**config.mk**
```make
export PLATFORM = ihp-sg13g2
export DESIGN_NAME = id_ex_stage
export DESIGN_NICKNAME = d
export VERILOG_FILES = /design/src/rtl/id_ex_stage_pkg.sv /design/src/rtl/id_ex_stage_operand_bypass.sv /design/src/rtl/id_ex_stage.sv
export SDC_FILE = /design/constraint.sdc
export NUM_CORES = 1
export LEC_CHECK = 0
export CAP_MARGIN = 15
export CORE_UTILIZATION = 65
export DETAILED_ROUTE_END_ITERATION = 8
export DONT_BUFFER_PORTS = 1
export GPL_TIMING_DRIVEN = 1
export PLACE_DENSITY = 0.95
export SLEW_MARGIN = 20
export SYNTH_ARGS = -nofsm -noshare
export SYNTH_HDL_FRONTEND = slang
export SYNTH_SLANG_ARGS = --single-unit
```
**constraint.sdc**
```tcl
create_clock -name clk -period 6 [get_ports clk]
set_input_delay 0.3 -clock clk [delete_from_list [all_inputs] [get_ports clk]]
set_output_delay 0.3 -clock clk [all_outputs]
set_load 0.02 [all_outputs]
```
**src/rtl/id_ex_stage_pkg.sv**
```systemverilog
// Shared widths, control-bundle bit positions and register constants for the ID/EX stage.
package id_ex_stage_pkg;

  localparam int unsigned XLEN          = 32;
  localparam int unsigned CTRL_W        = 16;

  // Bit positions inside the opaque decoded control bundle
  localparam int unsigned LOAD_BIT      = 0;
  localparam int unsigned REG_WRITE_BIT = 1;
  localparam int unsigned MEM_WRITE_BIT = 2;

  localparam logic [4:0]  REG_ZERO      = 5'd0;

endpackage

```
**src/rtl/id_ex_stage_operand_bypass.sv**
```systemverilog
// Selects one EX operand: x0 reads zero, a same-cycle write-back wins over the stale RF read.
module operand_bypass #(
  parameter int unsigned XLEN = id_ex_stage_pkg::XLEN
) (
  input  logic [4:0]      rs,
  input  logic [XLEN-1:0] rf_rd,
  input  logic            wb_we,
  input  logic [4:0]      wb_rd,
  input  logic [XLEN-1:0] wb_data,
  output logic [XLEN-1:0] op
);
  import id_ex_stage_pkg::*;

  always_comb begin
    op = rf_rd;
    if (rs == REG_ZERO) begin
      op = '0;
    end else if (wb_we && (wb_rd == rs)) begin
      op = wb_data;
    end
  end

endmodule

```
**src/rtl/id_ex_stage.sv**
```systemverilog
// ID/EX pipeline register with write-back bypass, x0 masking, load-use bubble and stall/flush.
module id_ex_stage #(
  parameter int unsigned XLEN     = id_ex_stage_pkg::XLEN,
  parameter int unsigned CTRL_W   = id_ex_stage_pkg::CTRL_W,
  parameter int unsigned LOAD_BIT = id_ex_stage_pkg::LOAD_BIT
) (
  input  logic              clk,
  input  logic              rst,
  input  logic              stall,
  input  logic              flush,
  input  logic              id_valid,
  input  logic [XLEN-1:0]   id_pc,
  input  logic [4:0]        id_rs1,
  input  logic [4:0]        id_rs2,
  input  logic [4:0]        id_rd,
  input  logic [XLEN-1:0]   id_imm,
  input  logic [CTRL_W-1:0] id_ctrl,
  input  logic [XLEN-1:0]   rf_rd1,
  input  logic [XLEN-1:0]   rf_rd2,
  input  logic              wb_we,
  input  logic [4:0]        wb_rd,
  input  logic [XLEN-1:0]   wb_data,
  output logic              id_hold,
  output logic              ex_valid,
  output logic [XLEN-1:0]   ex_pc,
  output logic [XLEN-1:0]   ex_imm,
  output logic [4:0]        ex_rs1,
  output logic [4:0]        ex_rs2,
  output logic [4:0]        ex_rd,
  output logic [CTRL_W-1:0] ex_ctrl,
  output logic [XLEN-1:0]   ex_op1,
  output logic [XLEN-1:0]   ex_op2
);
  import id_ex_stage_pkg::*;

  logic              ex_valid_q, ex_valid_d;
  logic [XLEN-1:0]   ex_pc_q,    ex_pc_d;
  logic [XLEN-1:0]   ex_imm_q,   ex_imm_d;
  logic [4:0]        ex_rs1_q,   ex_rs1_d;
  logic [4:0]        ex_rs2_q,   ex_rs2_d;
  logic [4:0]        ex_rd_q,    ex_rd_d;
  logic [CTRL_W-1:0] ex_ctrl_q,  ex_ctrl_d;
  logic [XLEN-1:0]   ex_op1_q,   ex_op1_d;
  logic [XLEN-1:0]   ex_op2_q,   ex_op2_d;

  logic [XLEN-1:0]   op1_sel;
  logic [XLEN-1:0]   op2_sel;
  logic              load_use;

  operand_bypass #(.XLEN(XLEN)) u_bypass_op1 (
    .rs      (id_rs1),
    .rf_rd   (rf_rd1),
    .wb_we   (wb_we),
    .wb_rd   (wb_rd),
    .wb_data (wb_data),
    .op      (op1_sel)
  );

  operand_bypass #(.XLEN(XLEN)) u_bypass_op2 (
    .rs      (id_rs2),
    .rf_rd   (rf_rd2),
    .wb_we   (wb_we),
    .wb_rd   (wb_rd),
    .wb_data (wb_data),
    .op      (op2_sel)
  );

  // Conservative: a match on either source index stalls, whether or not the source is used
  assign load_use = id_valid & ex_valid_q & ex_ctrl_q[LOAD_BIT] & (ex_rd_q != REG_ZERO) &
                    ((ex_rd_q == id_rs1) | (ex_rd_q == id_rs2));

  assign id_hold = ~rst & (stall | load_use);

  always_comb begin
    ex_valid_d = ex_valid_q;
    ex_pc_d    = ex_pc_q;
    ex_imm_d   = ex_imm_q;
    ex_rs1_d   = ex_rs1_q;
    ex_rs2_d   = ex_rs2_q;
    ex_rd_d    = ex_rd_q;
    ex_ctrl_d  = ex_ctrl_q;
    ex_op1_d   = ex_op1_q;
    ex_op2_d   = ex_op2_q;
    if (flush) begin
      ex_valid_d = 1'b0;
    end else if (stall) begin
      ex_valid_d = ex_valid_q;
    end else if (load_use) begin
      ex_valid_d = 1'b0;
      ex_ctrl_d  = '0;
    end else begin
      ex_valid_d = id_valid;
      ex_pc_d    = id_pc;
      ex_imm_d   = id_imm;
      ex_rs1_d   = id_rs1;
      ex_rs2_d   = id_rs2;
      ex_rd_d    = id_rd;
      ex_ctrl_d  = id_ctrl;
      ex_op1_d   = op1_sel;
      ex_op2_d   = op2_sel;
    end
  end

  always_ff @(posedge clk or posedge rst) begin
    if (rst) begin
      ex_valid_q <= 1'b0;
      ex_pc_q    <= '0;
      ex_imm_q   <= '0;
      ex_rs1_q   <= '0;
      ex_rs2_q   <= '0;
      ex_rd_q    <= '0;
      ex_ctrl_q  <= '0;
      ex_op1_q   <= '0;
      ex_op2_q   <= '0;
    end else begin
      ex_valid_q <= ex_valid_d;
      ex_pc_q    <= ex_pc_d;
      ex_imm_q   <= ex_imm_d;
      ex_rs1_q   <= ex_rs1_d;
      ex_rs2_q   <= ex_rs2_d;
      ex_rd_q    <= ex_rd_d;
      ex_ctrl_q  <= ex_ctrl_d;
      ex_op1_q   <= ex_op1_d;
      ex_op2_q   <= ex_op2_d;
    end
  end

  assign ex_valid = ex_valid_q;
  assign ex_pc    = ex_pc_q;
  assign ex_imm   = ex_imm_q;
  assign ex_rs1   = ex_rs1_q;
  assign ex_rs2   = ex_rs2_q;
  assign ex_rd    = ex_rd_q;
  assign ex_ctrl  = ex_ctrl_q;
  assign ex_op1   = ex_op1_q;
  assign ex_op2   = ex_op2_q;

endmodule

```
==> results.json, run 1 <==
{
  "slew_violations": 0,
  "synth_seq_cells": 160,
  "antennaDiodeCount": 0,
  "cts_setup_buffers": 0,
  "cap_violations": 0,
  "fin_crit_ns": 2.73,
  "cp_cell_sequence": "nor4_2 > nand2b_2 > nand4_1 > o21ai_1 > buf_1 > buf_1 > buf_1 > buf_1 > buf_1 > mux2_1",
  "yosysMostFrequentCell": "dfrbpq_1",
  "syn_area_mm2": 0.0140,
  "final_area_mm2": 0.0154,
  "drc": 0,
  "yosys.area.top_type_share_pct": 55.8,
  "clkTransAtPathRegs_ns": 0.03,
  "finalWorstSetupSlack_ns": 3.27,
  "via_per_inst": 7.80,
  "crit_family": "buffers and inverters",
  "path_buf_inv": 5,
  "post_dp_cell_area_mm2": 0.0138,
  "metal3_length_um": 15500,
  "syn_to_final_growth_pct": 9.39,
  "grt_pass1_vias": 5590,
  "clk_path_buf_depth": 3,
  "grt_overflow": 0,
  "syn_inst": 653,
  "ys_seq_area_share_pct": 55.8,
  "drtIter0Drc": 513,
  "track_usage_pct": 13.8,
  "crit_slowest_cell": "o21ai_1",
  "violations": "fanout limit",
  "ys_top_cells_by_count": "dfrbpq_1, mux2_1, o21ai_1",
  "fp-row-count": 38,
  "vias": 5747,
  "synth_warnings": 1,
  "taps": 0,
  "drtPass1Iterations": 4,
  "cp-start-kind": "register",
  "leakage_nw": 490,
  "path_class": "reg2reg",
  "dp_hpwl_um": 28400,
  "die_area_mm2": 0.0331,
  "path_common_cell": "buf_1",
  "fin_tns_setup_ns": 0,
  "max_clock_freq_mhz": 366,
  "grt_pass1_wl_um": 49600,
  "rsz0062_at_grt": "false",
  "cpPeakStageDelay_ns": 0.44,
  "ant_nets": 0,
  "port_buffers": 0,
  "wl_per_cell_um": 47.6,
  "cts_tree": "built",
  "end_kind": "register",
  "chipWidth_um": 182,
  "drv_fanout": 1,
  "htreeDepth": 5,
  "pre_cts_ws_ns": 3.35,
  "peakVddDrop_mv": 3.05,
  "yosys-top-cells-area": "dfrbpq_1, mux2_1, o21ai_1",
  "grt_max_degree": 17,
  "setup_viol_count_final": 0,
  "start_util_pct": 66.8,
  "crit_fanout": 8,
  "nets": 941,
  "holdWs_ns": 0.0343,
  "hp-class": "in2reg",
  "ys_types": 26,
  "required_ns": 6.25,
  "finalHoldViolations": 0,
  "post-route-util_pct": 73.1,
  "root_buffer": "buf_8",
  "die_h_um": 182,
  "drt-metal2-wl_um": 17800,
  "antenna_found_initial": 0,
  "clock_latency_ns": 0.37,
  "synthFlopType": "dfrbpq_1",
  "yosys.area.top_type": "dfrbpq_1",
  "io-pin-count": 363,
  "drive_above_1_share_pct": 7.73,
  "wl_metal4_um": 1830,
  "core_mm2": 0.0210,
  "routabilityCongestion": 0.646,
  "cp.arrival_ns": 2.98,
  "outcome": "complete, but fails checks",
  "cts_num_sinks": 160,
  "worstMarginPinSlew_ns": 0.507,
  "fin_crit_sh_pct": 45.5,
  "slew_headroom_pct": 79.8,
  "power_density_mw_per_mm2": 206,
  "fin_skew_ns": 0.00613,
  "syn_nets": 855,
  "routed_wl_um": 35100,
  "avgSynthCellArea_um2": 21.5,
  "numCtsBuffers": 49
}
-- repair_timing --
action	4_1_cts	5_1_grt
resized for setup	0	0
hold buffers	1	0
hold endpoints to repair	1	0
-- power by group --
| part | switching [W] | total [W] | internal, W |
|---|---|---|---|
| sequential | 0.000188 | 0.00181 | 0.00162 |
| combinational | 0.0000978 | 0.000208 | 0.000110 |
| clock | 0.000356 | 0.00115 | 0.000790 |
| total | 0.000641 | 0.00316 | 0.00252 |
-- per-layer routing --
layer,global-route usage (%),vias to the layer above,part of all wire (%)
Metal5,0,-,0.031
Metal3,20.9,314,44
Metal2,35.6,2801,51
Metal4,0.571,4,5.2
Metal1,-,2628,-
-- logic make-up after synthesis --
family / synth area share (%)
buffers and inverters: 6.27
and+or+nand+nor: 7.71
DFF: 55.8
AOI/OAI and AO/OA: 9.64
xor gates and xnor gates: 2.07
muxes: 18.5
-- cell type report --
class                      count  area [µm²]
clock buffer                  49        1500
fill                         784        5660
inverter                       2        10.9
multi-input combinational    433        5330
sequential                   160        7840
timing repair buffer          93         684
-- state kept, by name, summed over array words and instances, names as in the netlist --
name and cells:
ex_imm 32, ex_op1 32, ex_op2 32, ex_pc 32
ex_ctrl 16, ex_rd 5, ex_rs1 5, ex_rs2 5
ex_valid 1
-- cell usage in the layout, fill, tap and decap left out, drive strengths merged --
master	n
nand3	64
and4	2
inv	2
or2	1
xnor2	10
nor2b	3
dlygate4sd3	1
nor2	4
a22oi	1
mux2	143
a21oi	65
dfrbpq	160
o21ai	83
nand4	3
xor2	10
nand2	35
buf	141
nor3	2
nor4	3
nand2b	1
and2	3
-- path summary, 6_finish.rpt --
kind / from / endpoint / slack, ns / depth (start not counted)
worst max-delay path: ex_rd[1] / ex_pc[9] / 3.27 / 10
worst min-delay path: id_ctrl[5] / ex_ctrl[5] / 0.03 / 2
worst max register to register: ex_rd[1] / ex_pc[9] / 3.27 / 10
worst min register to register: ex_ctrl[12] / ex_ctrl[12] / 0.36 / 2
max in group asynchronous: rst / ex_op2[14] / 4.70 / 5
min in group asynchronous: rst / ex_rd[4] / 0.24 / 1
-- per-stage QoR --
stage | instances | power [W]
after floorplan | 653 | 0.00196
after global placement | 687 | 0.00201
after detailed placement | 687 | 0.00202
after CTS | 737 | 0.00317
after global routing | 737 | 0.00325
final | 737 | 0.00316
(Power assumes the default switching activity.)
==> inputs of run 2 (changes only) <==
Settings changed: CORE_UTILIZATION 65 to 56, PLACE_DENSITY 0.95 to 0.9.
Clock period 6 ns to 2.3 ns, I/O delays scaled along.
==> run 2 against run 1 <==
Compared with the run above:
- via count up 18%
- combinational power increased to 3.7 times the previous value
- clock power rose to 2.6 times the previous value
- wire length up 19%
- the flow still finishes with violations (fanout limit)
- worst setup slack worse by 3.0 ns
- clock-buffer cell count unchanged
- final area rose by 19%
- die area up 13%
- sequential share of layout area shrank 8.0 points
- register-to-register slack got worse by 3.0 ns
==> results.json, run 2 (synthesis results as in run 1) <==
{
  "root_buffer": "buf_8",
  "worstMarginPinSlew_ns": 0.510,
  "holdWs_ns": 0.00121,
  "drv_fanout": 1,
  "violations": "fanout limit",
  "power_density_mw_per_mm2": 468,
  "taps": 0,
  "metal3_length_um": 17900,
  "outcome": "complete, but fails checks",
  "final_cell_mix": "dlygate4sd3_1, dfrbpq_1, mux2_1",
  "cts_tree": "built",
  "routed_wl_um": 41900,
  "cp-start-kind": "register",
  "via_per_inst": 7.47,
  "final_common_cell": "dlygate4sd3_1",
  "swShare_pct": 20.7,
  "clkPwrFrac_pct": 35.1,
  "end_kind": "register",
  "fin_skew_ns": 0.00476,
  "slew_headroom_pct": 79.7,
  "rsz0062_at_grt": "false",
  "leakage_nw": 596,
  "hp-class": "in2reg",
  "drtPass1Iterations": 5,
  "clock_latency_ns": 0.36,
  "die_area_mm2": 0.0374,
  "cap_violations": 0,
  "io-pin-count": 363,
  "track_usage_pct": 14.1,
  "chipWidth_um": 193,
  "drtIter0Drc": 664,
  "htreeDepth": 5,
  "grt_overflow": 0,
  "drive_above_1_share_pct": 8.00,
  "drc": 0,
  "nets": 1116,
  "cp.arrival_ns": 2.23,
  "clk_path_buf_depth": 3,
  "cpPeakStageDelay_ns": 0.34,
  "wl_per_cell_um": 45.9,
  "cp_cell_sequence": "xor2_1 > nor3_2 > a22oi_1 > o21ai_1 > buf_2 > buf_1 > buf_1 > mux2_1",
  "antennaDiodeCount": 0,
  "dp_hpwl_um": 28700,
  "power.switching_w": 0.00176,
  "ant_nets": 0,
  "vias": 6809,
  "fp-row-count": 41,
  "crit_fanout": 6,
  "setup_viol_count_final": 0,
  "fin_tns_setup_ns": 0,
  "port_buffers": 0,
  "path_class": "reg2reg",
  "fin_crit_sh_pct": 86.5,
  "start_util_pct": 57.4,
  "fin_crit_ns": 1.99,
  "timing.reg2reg.setup_slack_ns": 0.31,
  "clkTransAtPathRegs_ns": 0.03,
  "grt_pass1_vias": 6629,
  "p_int_w": 0.00675,
  "drt-metal2-wl_um": 21000,
  "wl_metal4_um": 2730,
  "post_cts_resized": 0,
  "p_comb_share_pct": 9.1,
  "path_common_cell": "buf_1",
  "grt_max_degree": 17,
  "finalHoldViolations": 0,
  "max_clock_freq_mhz": 503,
  "crit_slowest_cell": "dfrbpq_1",
  "multi_input_area_mm2": 0.00533,
  "routabilityCongestion": 0.671,
  "peakVddDrop_mv": 5.57,
  "numCtsBuffers": 49,
  "num-fill-cells": 846,
  "slew_violations": 0,
  "die_h_um": 193,
  "antenna_found_initial": 0,
  "core_mm2": 0.0245,
  "grt_pass1_wl_um": 57800,
  "seqCellArea_mm2": 0.00784,
  "cts_num_sinks": 160,
  "p_seq_share_pct": 55.7,
  "required_ns": 2.54,
  "syn_to_final_growth_pct": 29.7
}
-- run 2: cell count changes in the layout (fill, tap and decap cells not counted), sizes merged --
cell,before,now
dlygate4sd3,1,165
buf,141,152
-- run 2: what timing repair did --
action / CTS / global route
setup buffers: 0 / 3
endpoints found under the setup margin: 0 / 3
hold buffers: 150 / 15
endpoints found under the hold margin: 156 / 13
-- run 2: power by group through the flow --
stage / combinational (W) / sequential, W / clock [W]
finish: 0.000778 / 0.00474 / 0.00299
global route: 0.000824 / 0.00478 / 0.00311
CTS: 0.000711 / 0.00474 / 0.00296
detailed placement: 0.000539 / 0.00476 / 0
global placement: 0.000505 / 0.00474 / 0
floorplan: 0.000467 / 0.00462 / 0
-- run 2: path summary, 6_finish.rpt --
kind                             startpoint           to  cells after the start
worst min register to register  ex_ctrl[13]  ex_ctrl[13]                      2
worst max-delay path               ex_rd[0]     ex_rd[3]                      8
worst max register to register     ex_rd[0]     ex_rd[3]                      8
max in group asynchronous               rst   ex_op2[29]                      5
worst min-delay path            wb_data[25]   ex_op2[25]                      3
min in group asynchronous               rst    ex_op1[2]                      2
-- run 2: per-stage QoR --
| step | cell area [µm²] | cells | setup WS (ns) | total power [W] | utilization [%] |
|---|---|---|---|---|---|
| final | 18200 | 912 | 0.311 | 0.00851 | 74.4 |
| after detailed placement | 14000 | 695 | 0.344 | 0.00530 | 57.2 |
| after floorplan | 14000 | 653 | 0.580 | 0.00509 | - |
| after global routing | 18200 | 912 | 0.269 | 0.00872 | 74.4 |
| after global placement | 14000 | 695 | 0.408 | 0.00525 | 57.2 |
| after CTS | 17900 | 894 | 0.263 | 0.00841 | 73.3 |
-- run 2: worst max-delay path: cells and delay by family, from the launching register on --
kind	cells	cell delay [ns]
compound gates	2	0.34
xor+xnor	1	0.22
buf+inv	3	0.59
flops	1	0.34
mux	1	0.23
simple gates	1	0.13
-- run 2: area by class of cell --
cell class / count / share of cell area (%)
sequential: 160 / 43.0
multi-input combinational: 433 / 29.3
timing repair buffer: 268 / 19.4
clock buffer: 49 / 8.26
inverter: 2 / 0.0697
-- run 2: layer usage --
| layer | share of wire (%) | track usage [%] | vias to the layer above |
|---|---|---|---|
| Metal5 | 0.45 | 0 | - |
| Metal4 | 6.5 | 0.928 | 18 |
| Metal3 | 43 | 21.4 | 460 |
| Metal2 | 50 | 35.7 | 3354 |
| Metal1 | - | - | 2977 |
==> inputs of run 3 (changes only) <==
Settings changed: CORE_UTILIZATION 56 to 62, PLACE_DENSITY 0.9 to 0.94.
Clock period 2.3 ns to 1.94 ns, I/O delays scaled along.
==> run 3 against run 2 <==
Compared with the run above:
- the run ends with hold timing, fanout limit unresolved
- worst setup slack got worse by 0.26 ns
- non-clock buffer count is 25 higher
- die area down 8.0%
- first-iteration DRC count is 25% higher
- core utilization is 9.5 points higher
- final area up 2.1%
- cell count up 2.7%
- critical path type unchanged
- highest routed layer unchanged
==> results.json, run 3 (synthesis results as in run 1) <==
{
  "wl_per_cell_um": 48.8,
  "setup_viol_count_final": 0,
  "post-route-util_pct": 83.9,
  "taps": 0,
  "die_h_um": 186,
  "via_per_inst": 7.73,
  "drive_above_1_share_pct": 9.18,
  "io-pin-count": 363,
  "worstMarginPinSlew_ns": 0.611,
  "track_usage_pct": 16.3,
  "cp.arrival_ns": 2.13,
  "outcome": "complete, but fails checks",
  "num-fill-cells": 578,
  "power_density_mw_per_mm2": 551,
  "final_cell_mix": "dlygate4sd3_1, dfrbpq_1, mux2_1",
  "clkTransAtPathRegs_ns": 0.03,
  "drtIter0Drc": 827,
  "slew_violations": 0,
  "hp-class": "in2reg",
  "fin_skew_ns": 0.00772,
  "routabilityCongestion": 0.663,
  "cap_violations": 0,
  "crit_fanout": 8,
  "grt_max_degree": 17,
  "fin_crit_sh_pct": 97.3,
  "die_area_mm2": 0.0344,
  "holdWs_ns": -0.00734,
  "violations": "hold timing, fanout limit",
  "max_clock_freq_mhz": 530,
  "leakage_nw": 446,
  "clock_latency_ns": 0.37,
  "htreeDepth": 5,
  "cp-start-kind": "register",
  "grt_overflow": 0,
  "syn_to_final_growth_pct": 32.3,
  "drc": 0,
  "pre_cts_ws_ns": -0.0426,
  "cts_tree": "built",
  "cts_num_sinks": 160,
  "antennaDiodeCount": 0,
  "grt_pass1_vias": 6745,
  "path_class": "reg2reg",
  "start_util_pct": 63.4,
  "slew_headroom_pct": 75.6,
  "drtPass1Iterations": 5,
  "routed_wl_um": 45700,
  "grt_pass1_wl_um": 60600,
  "nets": 1141,
  "fin_crit_ns": 1.89,
  "fp-row-count": 39,
  "ant_nets": 0,
  "dp_hpwl_um": 27800,
  "vias": 7246,
  "drv_fanout": 1,
  "required_ns": 2.18,
  "chipWidth_um": 186,
  "clk_path_buf_depth": 3,
  "finalHoldViolations": 1,
  "root_buffer": "buf_8",
  "end_kind": "register",
  "port_buffers": 0,
  "peakVddDrop_mv": 5.87,
  "antenna_found_initial": 0,
  "core_mm2": 0.0221,
  "finalWorstSetupSlack_ns": 0.0519,
  "final_common_cell": "dlygate4sd3_1",
  "numCtsBuffers": 49
}
[run 3: cell count changes in the layout (fill, tap and decap cells not counted)]
cell	change
dlygate4sd3_1	+18
buf_8	+1
buf_2	+9
dfrbpq_2	+4
buf_4	-1
buf_1	-2
dfrbpq_1	-4
[run 3: metal layers]
metal	vias to the layer above	wire (µm)	global-route usage [%]
Metal3	590	18700	23.6
Metal1	3036	-	-
Metal5	-	174	0
Metal4	41	4260	1.76
Metal2	3579	22700	41.9
[run 3: final timing paths]
path,from,to,slack (ns),cells after the start
worst max-delay path,ex_rd[3],ex_imm[7],0.05,10
worst min-delay path,wb_data[24],ex_op1[24],-0.007,3
worst max register to register,ex_rd[3],ex_imm[7],0.05,10
worst min register to register,ex_ctrl[14],ex_ctrl[14],0.37,2
max in group asynchronous,rst,ex_imm[14],0.86,5
min in group asynchronous,rst,ex_pc[5],0.37,2
[run 3: cell type report]
cell class / instances / area (µm²) / share of cell area [%]
clock buffers: 49 / 1500 / 8.09
inverters: 2 / 12.7 / 0.0683
multi-input cells: 433 / 5330 / 28.7
flip-flops and latches: 160 / 7850 / 42.2
repair buffers: 293 / 3900 / 21.0
[run 3: critical path, cell delays in order, from the launching register on]
cell and delay (ns):
dfrbpq_1 0.32, xor2_1 0.13, nor2_1 0.09, a22oi_1 0.16, o21ai_1 0.16, buf_2 0.14, buf_8 0.09, buf_8 0.06
buf_1 0.17, buf_1 0.21, mux2_1 0.22
[run 3: power by group]
| part | switching [W] | total (W) | internal, W |
|---|---|---|---|
| Sequential | 0.000609 | 0.00563 | 0.00502 |
| Clock | 0.00118 | 0.00362 | 0.00244 |
| Combinational | 0.000415 | 0.000984 | 0.000569 |
[run 3: timing repair]
item,4_1_cts,5_1_grt
hold buffers,151,32
endpoints found under the hold margin,161,26
gates resized for setup,0,6
pin swaps,1,1
setup buffers,2,3
setup endpoints to repair,13,50
[run 3: metrics by stage]
step                setup TNS [ns]  power, W  instances  hold WS (ns)  cell area [µm²]
finish                           0    0.0102        937      -0.00734            18600
global route              -0.00743    0.0104        937       -0.0100            18600
CTS                              0    0.0100        902       -0.0391            18000
detailed placement          -0.313   0.00626        700         0.152            14000
global placement                 0   0.00621        699         0.154            14000
floorplan                        0   0.00603        653         0.150            14000
